`config.mk`:
```
export PLATFORM = ihp-sg13g2
export DESIGN_NAME = mode_sequencer
export DESIGN_NICKNAME = d
export VERILOG_FILES = /design/src/rtl/mode_sequencer.sv
export SDC_FILE = /design/constraint.sdc
export NUM_CORES = 1
export LEC_CHECK = 0
export CORE_MARGIN = 20
export CORE_UTILIZATION = 59
export CTS_CLUSTER_DIAMETER = 100
export DETAILED_ROUTE_END_ITERATION = 6
export DONT_BUFFER_PORTS = 1
export PLACE_DENSITY = 0.75
export SLEW_MARGIN = 20
export SYNTH_ARGS = -nofsm -noshare
export SYNTH_HDL_FRONTEND = slang
export SYNTH_SLANG_ARGS = --single-unit
```
`constraint.sdc`:
```
create_clock -name clk -period 2.74 [get_ports clk]
set_clock_uncertainty 0.2 [all_clocks]
set_input_delay 0.137 -clock clk [delete_from_list [all_inputs] [get_ports clk]]
set_output_delay 0.137 -clock clk [all_outputs]
set_load 0.01 [all_outputs]
```
`src/rtl/mode_sequencer.sv`:
```
// Purpose : owns the calculator/puzzle mode switch; debounces the raw switch, holds both modes in reset
//           with shared outputs blanked for a settle window, then releases only the selected mode.
// Latency : mode_sel/resets/out_blank update the cycle after the debounced level toggles; RUN after SETTLE_CYCLES.
// Backpr. : none; free-running control block with no handshake; switch changes are absorbed by restarting SETTLE.
//
// Ports:
//   clk            system clock
//   rst            synchronous active-low reset
//   mode_switch    raw asynchronous switch (0 = calculator, 1 = puzzle)
//   mode_sel       registered; 1 = calculator active, 0 = puzzle active
//   rst_calculator active-high reset to the calculator mode
//   rst_puzzle     active-high reset to the puzzle mode
//   out_blank      1 = top forces LCD/LED/7-seg/piezo inactive
//   busy           1 while not in RUN
//   switch_evt     one-cycle pulse per accepted mode change (never on power-up)
module mode_sequencer #(
   parameter int DEBOUNCE_CYCLES = 20000,
   parameter int SETTLE_CYCLES   = 1000,
   parameter int CNT_W           = 16
) (
   input  logic clk,
   input  logic rst,
   input  logic mode_switch,
   output logic mode_sel,
   output logic rst_calculator,
   output logic rst_puzzle,
   output logic out_blank,
   output logic busy,
   output logic switch_evt
);

   typedef enum logic [1:0] {
      ST_INIT   = 2'd0,
      ST_SETTLE = 2'd1,
      ST_RUN    = 2'd2
   } state_t;

   localparam logic [CNT_W-1:0] DEB_LAST = CNT_W'(DEBOUNCE_CYCLES - 1);
   localparam logic [CNT_W-1:0] SET_LAST = CNT_W'(SETTLE_CYCLES - 1);

   state_t           state, state_nxt;
   logic             sw_m, sw_s, sw_prev;
   logic             deb_level, deb_level_nxt;
   logic [CNT_W-1:0] deb_cnt, deb_cnt_nxt;
   logic [CNT_W-1:0] init_cnt, init_cnt_nxt;
   logic [CNT_W-1:0] set_cnt, set_cnt_nxt;
   logic             mode_sel_nxt;
   logic             switch_evt_nxt;
   logic             mode_stale;
   logic             run_nxt;
   logic             rst_calculator_nxt, rst_puzzle_nxt, out_blank_nxt;

   // ---------------------------------------------------------------------
   // Next-state / next-output logic
   // ---------------------------------------------------------------------
   always_comb begin
      state_nxt      = state;
      mode_sel_nxt   = mode_sel;
      switch_evt_nxt = 1'b0;
      deb_level_nxt  = deb_level;
      deb_cnt_nxt    = '0;
      init_cnt_nxt   = '0;
      set_cnt_nxt    = set_cnt;
      // mode_sel is the inverse of the level it was derived from, so equality
      // means the debounced switch no longer agrees with the active mode.
      mode_stale     = (deb_level == mode_sel);

      // Debounce runs only once INIT has latched a trusted level. Any cycle
      // where sw_s agrees with deb_level leaves deb_cnt at its default of 0.
      // The >= compare also bounds the count, so it can never wrap.
      if (state != ST_INIT && sw_s != deb_level) begin
         if (deb_cnt >= DEB_LAST) begin
            deb_level_nxt = ~deb_level;
         end else begin
            deb_cnt_nxt = deb_cnt + 1'b1;
         end
      end

      case (state)
         ST_INIT: begin
            if (sw_s != sw_prev) begin
               init_cnt_nxt = '0;
            end else if (init_cnt >= DEB_LAST) begin
               state_nxt     = ST_SETTLE;
               deb_level_nxt = sw_s;
               mode_sel_nxt  = ~sw_s;
               set_cnt_nxt   = '0;
            end else begin
               init_cnt_nxt = init_cnt + 1'b1;
            end
         end
         ST_SETTLE: begin
            // A toggle beats the terminal count: the window restarts rather
            // than releasing a mode that is about to be switched away from.
            if (mode_stale) begin
               mode_sel_nxt   = ~deb_level;
               switch_evt_nxt = 1'b1;
               set_cnt_nxt    = '0;
            end else if (set_cnt >= SET_LAST) begin
               state_nxt   = ST_RUN;
               set_cnt_nxt = '0;
            end else begin
               set_cnt_nxt = set_cnt + 1'b1;
            end
         end
         ST_RUN: begin
            if (mode_stale) begin
               state_nxt      = ST_SETTLE;
               mode_sel_nxt   = ~deb_level;
               switch_evt_nxt = 1'b1;
               set_cnt_nxt    = '0;
            end
         end
         default: begin
            state_nxt = ST_INIT;
         end
      endcase

      // Outputs derive from the next state so they flip on the same edge as
      // the state register; at most one reset can be released, only in RUN.
      run_nxt            = (state_nxt == ST_RUN);
      rst_calculator_nxt = ~(run_nxt & mode_sel_nxt);
      rst_puzzle_nxt     = ~(run_nxt & ~mode_sel_nxt);
      out_blank_nxt      = ~run_nxt;
   end

   // ---------------------------------------------------------------------
   // State, counters, synchroniser and registered outputs
   // ---------------------------------------------------------------------
   always_ff @(posedge clk) begin
      if (!rst) begin
         state          <= ST_INIT;
         sw_m           <= 1'b0;
         sw_s           <= 1'b0;
         sw_prev        <= 1'b0;
         deb_level      <= 1'b0;
         deb_cnt        <= '0;
         init_cnt       <= '0;
         set_cnt        <= '0;
         mode_sel       <= 1'b1;
         rst_calculator <= 1'b1;
         rst_puzzle     <= 1'b1;
         out_blank      <= 1'b1;
         busy           <= 1'b1;
         switch_evt     <= 1'b0;
      end else begin
         state          <= state_nxt;
         sw_m           <= mode_switch;
         sw_s           <= sw_m;
         sw_prev        <= sw_s;
         deb_level      <= deb_level_nxt;
         deb_cnt        <= deb_cnt_nxt;
         init_cnt       <= init_cnt_nxt;
         set_cnt        <= set_cnt_nxt;
         mode_sel       <= mode_sel_nxt;
         rst_calculator <= rst_calculator_nxt;
         rst_puzzle     <= rst_puzzle_nxt;
         out_blank      <= out_blank_nxt;
         busy           <= out_blank_nxt;
         switch_evt     <= switch_evt_nxt;
      end
   end

endmodule

```
# Word-level counts from Yosys, hierarchy flattened
# Index checks and enable logic that the tools add are counted.
# op_classes
addsub	3
n_mul	0
n_div	0
n_lt_le_gt_ge	3
eq_ne	9
n_shift	0
muxes	22
bitwise_logic	11
n_reduce_logical	9
# op_table
op	n
two-way mux 16 bit	5
adder 16 x 1 -> 16 bit, second input constant	3
one-hot mux 16 bit (3 select lines)	1
>= comparator 16 x 15 -> 1 bit, second input constant	2
>= comparator 16 x 10 -> 1 bit, second input constant	1
two-way mux 2 bit	5
two-way mux 1 bit	9
NOT 1 bit	9
!= test 2 bit, second input constant	3
one-hot mux 2 bit (3 select lines)	1
== test 2 bit, second input constant	2
AND reduction 4 bit	1
OR reduction 4 bit	1
nonzero test 3 bit	1
OR reduction 3 bit	1
bitwise AND 1 bit	2
== test 2 x 1 -> 1 bit, second input constant	1
zero test 2 bit	1
!= test 1 bit	2
one-hot mux 1 bit (2 select lines)	1
AND reduction 2 bit	1
nonzero test 2 bit	1
OR reduction 2 bit	1
== test 1 bit	1
logical AND 1 bit	1
# word_totals
register_bits	59
latch_bits	0
mem_bits_rw	0
romBits	0
inputBits	3
n_memories	0

# Depth between registers and ports, before layout
# Gate-level depths: netlist (run 1).
# logic_depth
ltp_word	7
mapped_depth	8
ltp_nobuf	6

# Least setup slack after synthesis (run 1)
# No wires, ideal clock.
# synth_path
kind	flip-flop to flip-flop
from	register init_cnt[0]
to	register init_cnt[13]
setup_time_ns	0.121
t_arrival_ns	1.121
t_required_ns	2.419
setup_slack_ns	1.298
path_stages_with_launch	8
n_path_buf	1
period_less_slack_ns	1.442
path_cell_list	dfrbpq_1 nand4_1 nor2_1 and4_1 buf_4 nand3_1 xor2_1 nor2_1
# synth_between
elab_chain_cells	2
# synth_rtl
element	line	rtl
from (decl)	45	logic [CNT_W-1:0] init_cnt, init_cnt_nxt;
from (signal assigned)	153	init_cnt <= init_cnt_nxt;
>= comparator 16 x 15 -> 1 bit	83	end else if (init_cnt >= DEB_LAST) begin
OR reduction 4 bit (no source line)	n/a	
# Several ways; a longest one is shown, not always the timed one.
# A chain may end at the register's enable or synchronous reset.

# Worst setup path after layout (run 1)
# layout_path
from	register init_cnt[5]
to	register init_cnt[9]
# The elaborated chain is that of the path after synthesis.

==> results of run 1 <==
-- per-stage QoR --
stage	total power [mW]	instances	instance area, um2	util [%]
floorplan	1.105	322	5026	-
global placement	1.111	317	4979	67.79
detailed placement	1.112	317	4979	67.79
CTS	1.392	331	5158	70.23
global route	1.428	333	5173	70.43
finish	1.380	333	5173	70.43
-- cells in the final DEF (no fill, tap or decap) --
| cell type | Yosys | layout |
|---|---|---|
| or3_1 | 1 | 1 |
| nand4_1 | 6 | 6 |
| xnor2_1 | 15 | 15 |
| or2_1 | 6 | 6 |
| dlygate4sd3_1 | 0 | 2 |
| nand3_1 | 7 | 7 |
| nand2b_1 | 4 | 4 |
| or4_1 | 2 | 2 |
| dfrbpq_1 | 53 | 53 |
| and2_1 | 7 | 7 |
| nand2_1 | 21 | 21 |
| nor4_1 | 1 | 1 |
| a221oi_1 | 2 | 2 |
| and3_1 | 7 | 7 |
| tiehi | 1 | 53 |
| nor2_1 | 47 | 47 |
| o21ai_1 | 14 | 14 |
| a22oi_1 | 3 | 3 |
| buf_4 | 1 | 9 |
| tielo | 1 | 2 |
| inv_1 | 12 | 15 |
| nor3_1 | 10 | 10 |
| buf_1 | 5 | 5 |
| nand3b_1 | 1 | 1 |
| nor2b_1 | 3 | 3 |
| nor3_2 | 1 | 1 |
| and4_1 | 3 | 3 |
| a21oi_1 | 18 | 18 |
| xor2_1 | 15 | 15 |
-- registers in the layout, indices dropped and copies added (netlist names), 2 cells and up --
signal / cells
deb_cnt: 16
init_cnt: 16
set_cnt: 10
state: 2
-- critical path: cells and delay by family, from the launching register on --
family	cells	cell delay [ps]
AOI/OAI and AO/OA	1	150
DFF	1	210
buffers and inverters	1	240
and+or+nand+nor	4	800
-- power by group through the flow --
stage	Clock [mW]	Combinational (mW)	Sequential, mW
floorplan	0	0.0382	1.07
global placement	0	0.0426	1.07
detailed placement	0	0.0430	1.07
CTS	0.291	0.0464	1.05
global route	0.320	0.0548	1.05
finish	0.277	0.0479	1.05
-- metal layers --
| layer | vias to the layer above | GRT usage, % | part of all wire, % |
|---|---|---|---|
| Metal1 | 1012 | - | - |
| Metal3 | 23 | 8.220 | 45 |
| Metal2 | 730 | 13.28 | 53 |
| Metal4 | 0 | 0 | 2.5 |
| Metal5 | - | 0 | 0 |
-- cell usage after synthesis --
cell | instances | area share (%)
nand2b_1 | 4 | 0.78
buf_2 | 2 | 0.39
nand2_1 | 21 | 3.3
and2_1 | 7 | 1.4
xor2_1 | 15 | 4.7
inv_1 | 12 | 1.4
a21oi_1 | 18 | 3.5
o21ai_1 | 14 | 2.7
or3_1 | 1 | 0.27
dfrbpq_1 | 53 | 56
tiehi | 1 | 0.16
nand3_1 | 7 | 1.4
nand3b_1 | 1 | 0.27
a22oi_1 | 3 | 0.70
and3_1 | 7 | 1.9
nor3_2 | 1 | 0.35
tielo | 1 | 0.16
nor2b_1 | 3 | 0.59
xnor2_1 | 15 | 4.7
nor4_1 | 1 | 0.23
nor2_1 | 47 | 7.3
and4_1 | 3 | 0.94
nor3_1 | 10 | 2.0
or2_1 | 6 | 1.2
buf_4 | 1 | 0.31
buf_1 | 5 | 0.78
or4_1 | 2 | 0.63
a221oi_1 | 2 | 0.63
nand4_1 | 6 | 1.4
-- cells by family (layout without fill, tap and decap cells) --
kind of cell              count (synthesis)  after routing  synth area share (%)
AOI/OAI and AO/OA                        37             37                 7.582
xor gates and xnor gates                 30             30                 9.383
buffers and inverters                    20             31                 2.893
DFF                                      53             53                 55.94
other                                     2             55                0.3128
and+or+nand+nor                         127            127                 23.89
-- worst paths after layout --
| kind | from | endpoint | cells after the start |
|---|---|---|---|
| worst max-delay path | init_cnt[5] | init_cnt[9] | 6 |
| worst min-delay path | sw_m | sw_s | 1 |
| worst max register to register | init_cnt[5] | init_cnt[9] | 6 |
| worst min register to register | sw_m | sw_s | 1 |
-- cell type report --
type | count | share of cell area [%]
flip-flops and latches | 53 | 50.19
clock buffers | 9 | 2.525
repair buffers | 7 | 1.333
inverters | 12 | 1.263
clock inverters | 3 | 0.3157
tie cells | 55 | 7.717
multi-input cells | 194 | 36.65
-- repair_timing --
action	4_1_cts	5_1_grt
hold buffers	2	0
resized for setup	0	0
endpoints found under the hold margin	29	0
setup buffers	0	0
==> results, run 1 <==
- At the placement stage, the worst setup path has a slack of 1039 ps.
- The final layout contains routed wiring with a total length of 5.537 mm.
- Before antenna repair, the detailed router went through 4 iterations.
- The share of power burned in registers is 76.4%.
- Across every metal layer, demand over resource in global routing totals 5.224%.
- For the pin with the worst max-slew slack, the measured transition is 417.0 ps.
- The first global-routing pass estimated 9.777 mm of wire.
- The area taken by flip-flops and latches is 0.002596 mm2.
- In the final design database the tool counted 335 nets.
- The final global-route overflow total is 0.
- The initial antenna violation count is 0.
- The peak ir drop on the vdd network is 2.774 mV.
- The max-slew violation total from the final report came to 0.
- The run finished with clean final reports.
- The largest fanout on the critical path is 8.
- The via count normalized by instance count is 5.300.
- The critical path is of the reg2reg type.
- The portion of the clock cycle consumed by the worst path in the final layout is 62.61%.
- For this run, design rule violations remaining after detail routing come to 0.
- For this configuration, the core starts out at a cell density of 63.19%.
- The final setup violation count is 0.
- The setup TNS after final layout is 0 ps.
- The delay of the slowest cell on the worst path is 400 ps.
- In the detailed route, the total length drawn on Metal3 is 2.465 mm.
- The number of antenna repair diodes is 0.
- The clock sink count is 53.
- Hold is met by 66.67 ps.
- The fill cell instance count of the final layout is 338.
- The netlist uses 29 different library cells.
- The synthesized netlist occupies a cell area of 0.004641 mm2.
- The type of the worst min-delay path is reg2reg.
- The combinational group share of total power is 3.5%.
- The sum of routed wire segments on Metal2 is 2.933 mm.
- Buffers inserted during clock tree synthesis total 9.
- The count of nets left with antenna violations once routing finished came out at 0.
- Setup repair after global routing left no endpoint under its margin.
- The clock-pin slew on the worst setup and hold paths is 50 ps.
- The site row count is 22.
- The insertion delay to the later sink of the worst-skew pair is 230 ps.
- The remaining max-slew budget at the tightest pin is 83.37%.
- Among all stages on the critical path, the largest delay is contributed by nand4_1.
- The H-tree was split into 3 levels.
- The max-fanout violation count is 0.
- Traced cell by cell, the critical path runs through nor4_1 -> nand2_1 -> o21ai_1 -> nand4_1 -> buf_1 -> nor2_1.
- The die is 128.7 um wide.
- The total number of vias is 1765.
- The net switching power of the design is 0.1928 mW.
- For this run, the number of Yosys warnings is 1.
- The internal power is 1.187 mW.
- STA classifies the critical path endpoint as a flop.
- The leakage power figure is 156.3 nW.
- Entering global routing, the biggest net connects 12 pins.
- The fmax is 582.9 MHz.
- The count of mapped cells out of synthesis is 269.
- The required time reported for the critical path endpoint is 2640 ps.
- Detailed placement ended at an HPWL of 4.076 mm.
- The synthesized flop and latch total is 53.
- The worst path in the final design needs a cycle of 1716 ps, including I/O delays and setup.
- The power density over the cells is 266.7 mW/mm2.
- The die is 128.7 um tall.
- The reg-to-reg setup timing slack is 1020 ps.
- Counting along the longest clock path gives a buffer depth of 2.
- The synthesized area per cell is 17.25 um2.
- The total die area is 0.01656 mm2.
- The total I/O pin count is 9.
- The via count of the first global-routing pass is 1799.
- Across the run, the number of max-cap violations was 0.
- The core area is 0.007345 mm2.
- The number of input and output port buffers inserted is 0.
- In the final layout, the share of cells above drive strength 1 is 3.003%.
- The share of the Yosys chip area taken by registers is 55.94%.
- The clock tree from TritonCTS is done.
- STA classifies the critical path startpoint as a flop.
- After detailed routing, the average wire length per cell comes to 16.63 um.
- Across the placement rows, the number of tap cells is 0.
- The congestion estimate from routability-driven global placement came to 0.4684.
- The total area of multi-input combinational cells is 0.001896 mm2.
- The buffer type at the clock tree root is buf_4.
- The layout overhead on the synthesized area is 11.45%.
- The count of endpoints failing hold in the final timing report is 0.
- The final critical-path setup slack is 1024 ps.
- For the worst setup path, the data arrival time is 1620 ps.
- The sum of Metal4 wire segment lengths after detailed routing is 139 um.
- The fraction of power spent switching nets is 13.97%.
- The DRC violation total after the first TritonRoute iteration is 68.
- Per report_power, the clock group accounts for 20.1% of the total.
Note: power is estimated with default switching activity, not from simulation.
==> run 2, diff against run 1 <==
--- a/config.mk
+++ b/config.mk
@@ -6,11 +6,11 @@
 export NUM_CORES = 1
 export LEC_CHECK = 0
 export CORE_MARGIN = 20
-export CORE_UTILIZATION = 59
+export CORE_UTILIZATION = 55
 export CTS_CLUSTER_DIAMETER = 100
 export DETAILED_ROUTE_END_ITERATION = 6
 export DONT_BUFFER_PORTS = 1
-export PLACE_DENSITY = 0.75
+export PLACE_DENSITY = 0.73
 export SLEW_MARGIN = 20
 export SYNTH_ARGS = -nofsm -noshare
 export SYNTH_HDL_FRONTEND = slang
==> constraint.sdc (replaced) <==
create_clock -name clk -period 1.5 [get_ports clk]
set_clock_uncertainty 0.2 [all_clocks]
set_input_delay 0.075 -clock clk [delete_from_list [all_inputs] [get_ports clk]]
set_output_delay 0.075 -clock clk [all_outputs]
set_load 0.01 [all_outputs]
==> run 2 against run 1 <==
Count of clock-buffer cells in the layout is the same. Clock power up 87%. Wire length up 10%. Cell count is 9.9% higher. Flip-flop and latch count is the same. Sequential share of layout area fell by 2.8 points. Via count grew 8.0%. Critical path depth grew 1. Design area grew 6.0%. Die area grew 5.0%. Critical path type unchanged.
==> results, run 2 (synthesized netlist as in run 1, its figures left out) <==
- The remaining max-slew budget at the tightest pin was 91.22% (+7.8 points).
- Setup repair after global routing could not meet its margin everywhere.
- The sum of Metal4 wire segment lengths after detailed routing is 136 um (-2.2%).
- The number of buffer and inverter instances along the worst setup path was 1 (unchanged).
- The actual slew at the worst max-slew pin is 220.2 ps (-196.8 ps).
- The first-pass iteration count of the detailed router is 4 (unchanged).
- The top cell types in the final layout, fill and taps aside, are 53 x tiehi, 51 x dfrbpq_1, 47 x nor2_1.
- The power density over the cells is 465.4 mW/mm2 (+74%).
- The category of the worst setup path launch point is a flop.
- The starting density of the core was 58.23% (-5.0 points).
- The final setup violation count was 0 (unchanged).
- The remaining routing DRC violations came to 0 (unchanged).
- Traced cell by cell, the critical path runs through nand4_1 -> or2_1 -> a221oi_1 -> buf_2 -> nor2_1 -> o21ai_1 -> a21oi_1.
- The ratio of cells with drive above 1 in the final layout is 6.557% (+3.6 points).
- The worst hold path cell count is 1 (unchanged).
- The number of antenna repair diodes is 0 (unchanged).
- The die extent in y is 131.9 um (+2.5%).
- TritonCTS built the clock tree.
- The fill cell instance count of the final layout is 388 (+15%).
- The total die area is 0.01739 mm2 (+5.0%).
- The last weighted congestion value of the routability-driven placer came to 0.4601 (-1.8%).
- The post-route minimum period came to 1405 ps (-310.6 ps).
- The maximum level of the CTS H-tree is 3 (unchanged).
- Leaving out fill and tap cells, the most frequent cell in the layout is tiehi.
- The TritonCTS buffer count is 9 (unchanged).
- The buffer type at the clock tree root is buf_4.
- The max-slew violation total from the final report came to 0 (unchanged).
- The worst hold path begins at sw_m.
- The cell count after placement is 346 (+9.1%).
- The total area of multi-input combinational cells is 0.001912 mm2 (+0.86%).
- The final global-route overflow total came to 0 (unchanged).
- The worst hold path belongs to the class reg2reg.
- The count of endpoints failing hold in the final timing report was 0 (unchanged).
- The total I/O pin count is 9 (unchanged).
- The clock-pin slew on the worst setup and hold paths is 50 ps (about the same).
- The arrival time of data at the critical path endpoint is 1320 ps (-300 ps).
- The setup slack after placement was -60.56 ps (-1100 ps).
- The leakage power figure came to 176.7 nW (+13%).
- The die width is 131.9 um (+2.5%).
- The sum of routed wire segments on Metal2 came to 3.236 mm (+10%).
- The residual antenna-violating net count after detailed routing is 0 (unchanged).
- The total chip power is 2.553 mW (+85%).
- The core area is 0.007971 mm2 (+8.5%).
- The run finished with clean final reports.
- The sum of Metal3 wire segment lengths after detailed routing is 2.714 mm (+10%).
- The total number of vias was 1907 (+8.0%).
- The site row count is 23 (+4.5%).
- The largest registers in the layout are deb_cnt x16, init_cnt x16, set_cnt x10.
- The total length of routed wires is 6.088 mm (+10%).
- The clock sink count is 53 (unchanged).
- The final critical-path setup slack was 94.96 ps (-929.4 ps).
- The filler-free cell count of the finished design is 366 (+9.9%).
- The category of the most critical setup path is reg2reg.
- The via count of the first global-routing pass was 1908 (+6.1%).
- The required time reported for the critical path endpoint came to 1410 ps (-1230 ps).
- The setup TNS after final layout was 0 ps (unchanged).
- The insertion delay to the later sink of the worst-skew pair is 230 ps (about the same).
- STA classifies the critical path endpoint as a flop.
- Broken down by cell family, the worst path's largest delay share belongs to compound AO/OA/AOI/OAI gates.
- The reg-to-reg setup timing slack came to 90 ps (-930 ps).
- The average routed wire per standard cell was 16.63 um (about the same).
- The max-fanout violation count came to 0 (unchanged).
- In this run the critical register-to-register path is captured at set_cnt[5].
- The via count normalized by instance count is 5.210 (-1.7%).
- The slowest stage cell on the critical path is a221oi_1.
- The max-capacitance violation count came to 0 (unchanged).
- The half-perimeter wire length of the detailed placement result is 4.516 mm (+11%).
- The number of buffers between clock root and the deepest sink came to 2 (unchanged).
- The DRC violation total after the first TritonRoute iteration is 74 (+8.8%).
- The portion of the clock cycle consumed by the worst path in the final layout came to 93.67% (+31 points).
- The number of nets in the layout is 368 (+9.9%).
- The area taken by flip-flops and latches is 0.002600 mm2 (+0.14%).
- The delay of the slowest cell on the worst path is 220 ps (-180 ps).
- The total number of tap cells was 0 (unchanged).
- The logic depth of the worst register-to-register path is 7 (+1).
- The largest fanout on the critical path is 3 (-5).
- The peak ir drop on the vdd network came to 2.898 mV (+4.5%).
- The pin count of the biggest net entering global routing is 12 (unchanged).
- The global-route wire length before repair was 10.02 mm (+2.4%).
- The overall routing resource usage is 5.004% (-0.22 points).
- The number of input and output port buffers inserted came to 0 (unchanged).
- The hold path endpoint is sw_s.
- The startpoint identified for the worst register-to-register timing path is init_cnt[0].
- The initial antenna violation count is 0 (unchanged).
- The layout overhead on the synthesized area is 18.18%.
- The fmax is 711.7 MHz (+22%).
==> run 2: metrics by stage <==
| step | hold slack (ps) | util [%] | area, um2 |
|---|---|---|---|
| 6_report | 68.05 | 68.81 | 5485 |
| 5_1_grt | 80.69 | 68.81 | 5485 |
| 4_1_cts | 69.41 | 68.06 | 5425 |
| 3_5_place_dp | -25.70 | 65.54 | 5224 |
| 3_3_place_gp | -32.16 | 65.54 | 5224 |
| 2_1_floorplan | -33.72 | - | 5026 |
==> run 2: worst max path at each step <==
stage,end,from,slack [ps],cells after the start
after floorplan,init_cnt[13],init_cnt[0],60,7
after global placement,init_cnt[14],init_cnt[6],-50,6
after detailed placement,init_cnt[9],init_cnt[6],-60,6
after CTS,deb_cnt[6],deb_cnt[5],10,7
after global routing,set_cnt[4],init_cnt[2],-1,7
final,set_cnt[5],init_cnt[0],90,7
==> run 2: cell type report <==
cell class                      count  share of cell area, %
Inverter                           12                  1.191
Sequential cell                    53                  47.40
Clock buffer                        9                  2.382
Tie cell                           55                  7.278
Clock inverter                      3                 0.2977
Timing Repair Buffer               40                  6.583
Multi-Input combinational cell    194                  34.87
==> run 2: worst reg2reg max path: stages (launching register included) <==
cell	delay (ps)
dfrbpq_1	190
nand4_1	170
or2_1	140
a221oi_1	220
buf_2	150
nor2_1	50
o21ai_1	100
a21oi_1	80
==> run 2: metal layers <==
| layer | part of all wire, % | global-route usage [%] |
|---|---|---|
| Metal2 | 53 | 12.10 |
| Metal3 | 45 | 8.222 |
| Metal4 | 2.2 | 0.1890 |
| Metal5 | 0 | 0 |
==> run 2: what timing repair did <==
| action | in CTS | in global routing |
|---|---|---|
| pin swaps | 2 | 7 |
| endpoints found under the hold margin | 51 | 0 |
| resized for setup | 0 | 7 |
| hold buffers | 2 | 0 |
| endpoints found under the setup margin | 13 | 40 |
| setup buffers | 2 | 3 |
==> run 2: power by group <==
group          internal, mW  switching [mW]
Sequential             1.91         0.00829
Clock                 0.227           0.290
Combinational        0.0443          0.0706
Total                  2.18           0.369
==> run 3, diff against run 2 <==
--- a/config.mk
+++ b/config.mk
@@ -10,7 +10,7 @@
 export CTS_CLUSTER_DIAMETER = 100
 export DETAILED_ROUTE_END_ITERATION = 6
 export DONT_BUFFER_PORTS = 1
-export PLACE_DENSITY = 0.73
+export PLACE_DENSITY = 0.8
 export SLEW_MARGIN = 20
 export SYNTH_ARGS = -nofsm -noshare
 export SYNTH_HDL_FRONTEND = slang
==> run 3 against run 2 <==
Critical path depth is the same. Sequential share of layout area grew 0.37 points. Register-to-register slack is essentially flat. Cell count shrank 2.2%. Sequential power is essentially flat. Count of clock-buffer cells in the layout is the same. Design area shrank 0.56%. Combinational power is essentially flat. Utilization shrank 0.39 points. Critical path type unchanged. Largest cell class unchanged.
==> results, run 3 (synthesized netlist as in run 1, its figures left out) <==
- The cell count after placement is 338 (-2.3%).
- The ratio of cells with drive above 1 in the final layout is 7.821% (+1.3 points).
- The die width is 131.9 um (unchanged).
- The site row count was 23 (unchanged).
- The max-fanout violation count is 0 (unchanged).
- The clock tree from TritonCTS is done.
- The logic depth of the worst register-to-register path is 7 (unchanged).
- The die extent in y is 131.9 um (unchanged).
- The worst hold path terminates at sw_s.
- The total number of tap cells was 0 (unchanged).
- The largest fanout on the critical path is 6 (+3).
- The sum of Metal4 wire segment lengths after detailed routing is 22 um (-84%).
- The largest registers in the layout are deb_cnt x16, init_cnt x16, set_cnt x10.
- The average routed wire per standard cell was 17.07 um (+2.6%).
- STA classifies the critical path endpoint as a flop.
- The half-perimeter wire length of the detailed placement result is 4.407 mm (-2.4%).
- The insertion delay to the later sink of the worst-skew pair is 230 ps (about the same).
- The final global-route overflow total is 0 (unchanged).
- The total I/O pin count is 9 (unchanged).
- The worst hold path belongs to the class reg2reg.
- The core area was 0.007971 mm2 (unchanged).
- The first-pass iteration count of the detailed router is 4 (unchanged).
- Setup repair after global routing left no endpoint under its margin.
- The remaining max-slew budget at the tightest pin is 92.39% (+1.2 points).
- The via count normalized by instance count was 5.154 (-1.1%).
- The buffer type at the clock tree root is buf_4.
- The starting density of the core is 58.23% (unchanged).
- The worst register-to-register path begins at set_cnt[0].
- The TritonCTS buffer count is 9 (unchanged).
- The residual antenna-violating net count after detailed routing is 0 (unchanged).
- The clock-pin slew on the worst setup and hold paths was 50 ps (about the same).
- The sum of routed wire segments on Metal2 is 3.487 mm (+7.8%).
- The required time reported for the critical path endpoint is 1400 ps (about the same).
- The utilization after layout was 68.43% (-0.39 points).
- The power density over the cells came to 468.1 mW/mm2 (+0.56%).
- The arrival time of data at the critical path endpoint was 1320 ps (about the same).
- The max-capacitance violation count came to 0 (unchanged).
- The number of input and output port buffers inserted is 0 (unchanged).
- The start point of the worst min-delay path is sw_m.
- The overall routing resource usage was 5.138% (+0.13 points).
- The count of endpoints failing hold in the final timing report is 0 (unchanged).
- The post-route minimum period is 1412 ps (+6.587 ps).
- The clock sink count came to 53 (unchanged).
- The via count of the first global-routing pass came to 1919 (+0.58%).
- The worst hold path cell count is 1 (unchanged).
- The flow ran to the end, and the final reports show no timing, DRC or antenna violations.
- The critical register-to-register path endpoint is set_cnt[8].
- The library cell used most frequently in the layout, excluding fill and tap cells, is tiehi.
- The last weighted congestion value of the routability-driven placer is 0.4659 (+1.3%).
- The fmax is 708.4 MHz (-0.47%).
- The max-slew violation total from the final report is 0 (unchanged).
- The peak ir drop on the vdd network came to 5.266 mV (+82%).
- The category of the worst setup path launch point is a flop.
- The portion of the clock cycle consumed by the worst path in the final layout is 94.11% (+0.44 points).
- The filler-free cell count of the finished design is 358 (-2.2%).
- The number of antenna repair diodes was 0 (unchanged).
- The remaining routing DRC violations is 0 (unchanged).
- The layout overhead on the synthesized area is 17.51%.
- The number of nets in the layout is 360 (-2.2%).
- The pin count of the biggest net entering global routing was 11 (-1).
- The category of the most critical setup path is reg2reg.
- The total number of vias is 1845 (-3.3%).
- The leakage power figure came to 180.9 nW (+2.3%).
- The total length of routed wires was 6.111 mm (+0.38%).
- The number of buffers between clock root and the deepest sink came to 2 (unchanged).
- The actual slew at the worst max-slew pin is 190.9 ps (-29.30 ps).
- The sum of Metal3 wire segment lengths after detailed routing is 2.601 mm (-4.2%).
- The top cell types in the final layout, fill and taps aside, are 53 x tiehi, 48 x dfrbpq_1, 47 x nor2_1.
- The uppermost layer routed is Metal4.
- The global-route wire length before repair is 10.32 mm (+3.0%).
- The DRC violation total after the first TritonRoute iteration is 81 (+9.5%).
- The total chip power is 2.553 mW (about the same).
- The maximum level of the CTS H-tree is 3 (unchanged).
- The cell area reported after detailed placement is 0.005180 mm2 (-0.83%).
- The total die area is 0.01739 mm2 (unchanged).
- The final setup violation count came to 0 (unchanged).
- The final instance area was 0.005454 mm2 (-0.56%).
- The initial antenna violation count is 0 (unchanged).
- The reg-to-reg setup timing slack is 90 ps (about the same).
## run 3: timing repair
item / CTS / global route
endpoints found under the setup margin: 3 / 38
resized for setup: 0 / 12
hold buffers: 3 / 0
setup buffers: 2 / 2
endpoints found under the hold margin: 43 / 0
gates cloned: 0 / 0
pin swaps: 2 / 9
## run 3: layout make-up
type / count / area [um2]
Tie cell: 55 / 399.2
Clock inverter: 3 / 16.33
Inverter: 12 / 65.32
Fill cell: 385 / 2517
Sequential cell: 53 / 2605
Clock buffer: 9 / 130.6
Multi-Input combinational cell: 194 / 1921
Timing Repair Buffer: 32 / 315.7
## run 3: critical path, stage by stage (launching register included)
cell and delay (ps):
dfrbpq_1 240, and3_1 150, buf_1 120, and4_1 200
nand2_1 100, nor2_1 110, o21ai_1 90, a21oi_1 80
## run 3: per-stage QoR
| step | setup TNS [ps] | worst slack, ps | hold slack, ps |
|---|---|---|---|
| 6_report | 0 | 88.38 | 73.21 |
| 5_1_grt | 0 | 0.9924 | 82.61 |
| 4_1_cts | 0 | 14.84 | 81.44 |
| 3_5_place_dp | -9.855 | -9.855 | -27.98 |
| 3_3_place_gp | 0 | 57.56 | -30.58 |
| 2_1_floorplan | 0 | 58.31 | -33.72 |
## run 3: worst max path at each step
| stage | depth (start not counted) | slack (ps) | start | end |
|---|---|---|---|---|
| finish | 7 | 90 | set_cnt[0] | set_cnt[8] |
| global route | 8 | 1 | init_cnt[0] | set_cnt[9] |
| CTS | 7 | 10 | init_cnt[6] | init_cnt[6] |
| detailed placement | 7 | -10 | init_cnt[1] | set_cnt[8] |
| global placement | 7 | 60 | init_cnt[6] | init_cnt[6] |
| floorplan | 7 | 60 | init_cnt[0] | init_cnt[13] |
## run 3: where the power goes
part	switching [mW]	internal (mW)
Clock	0.290	0.227
Combinational	0.0708	0.0449
Sequential	0.00815	1.91
Total	0.369	2.18
## run 3: routing by layer
| layer | track usage (%) | vias up |
|---|---|---|
| Metal2 | 12.85 | 770 |
| Metal4 | 0 | 0 |
| Metal3 | 8.262 | 14 |
| Metal1 | - | 1061 |
| Metal5 | 0 | - |
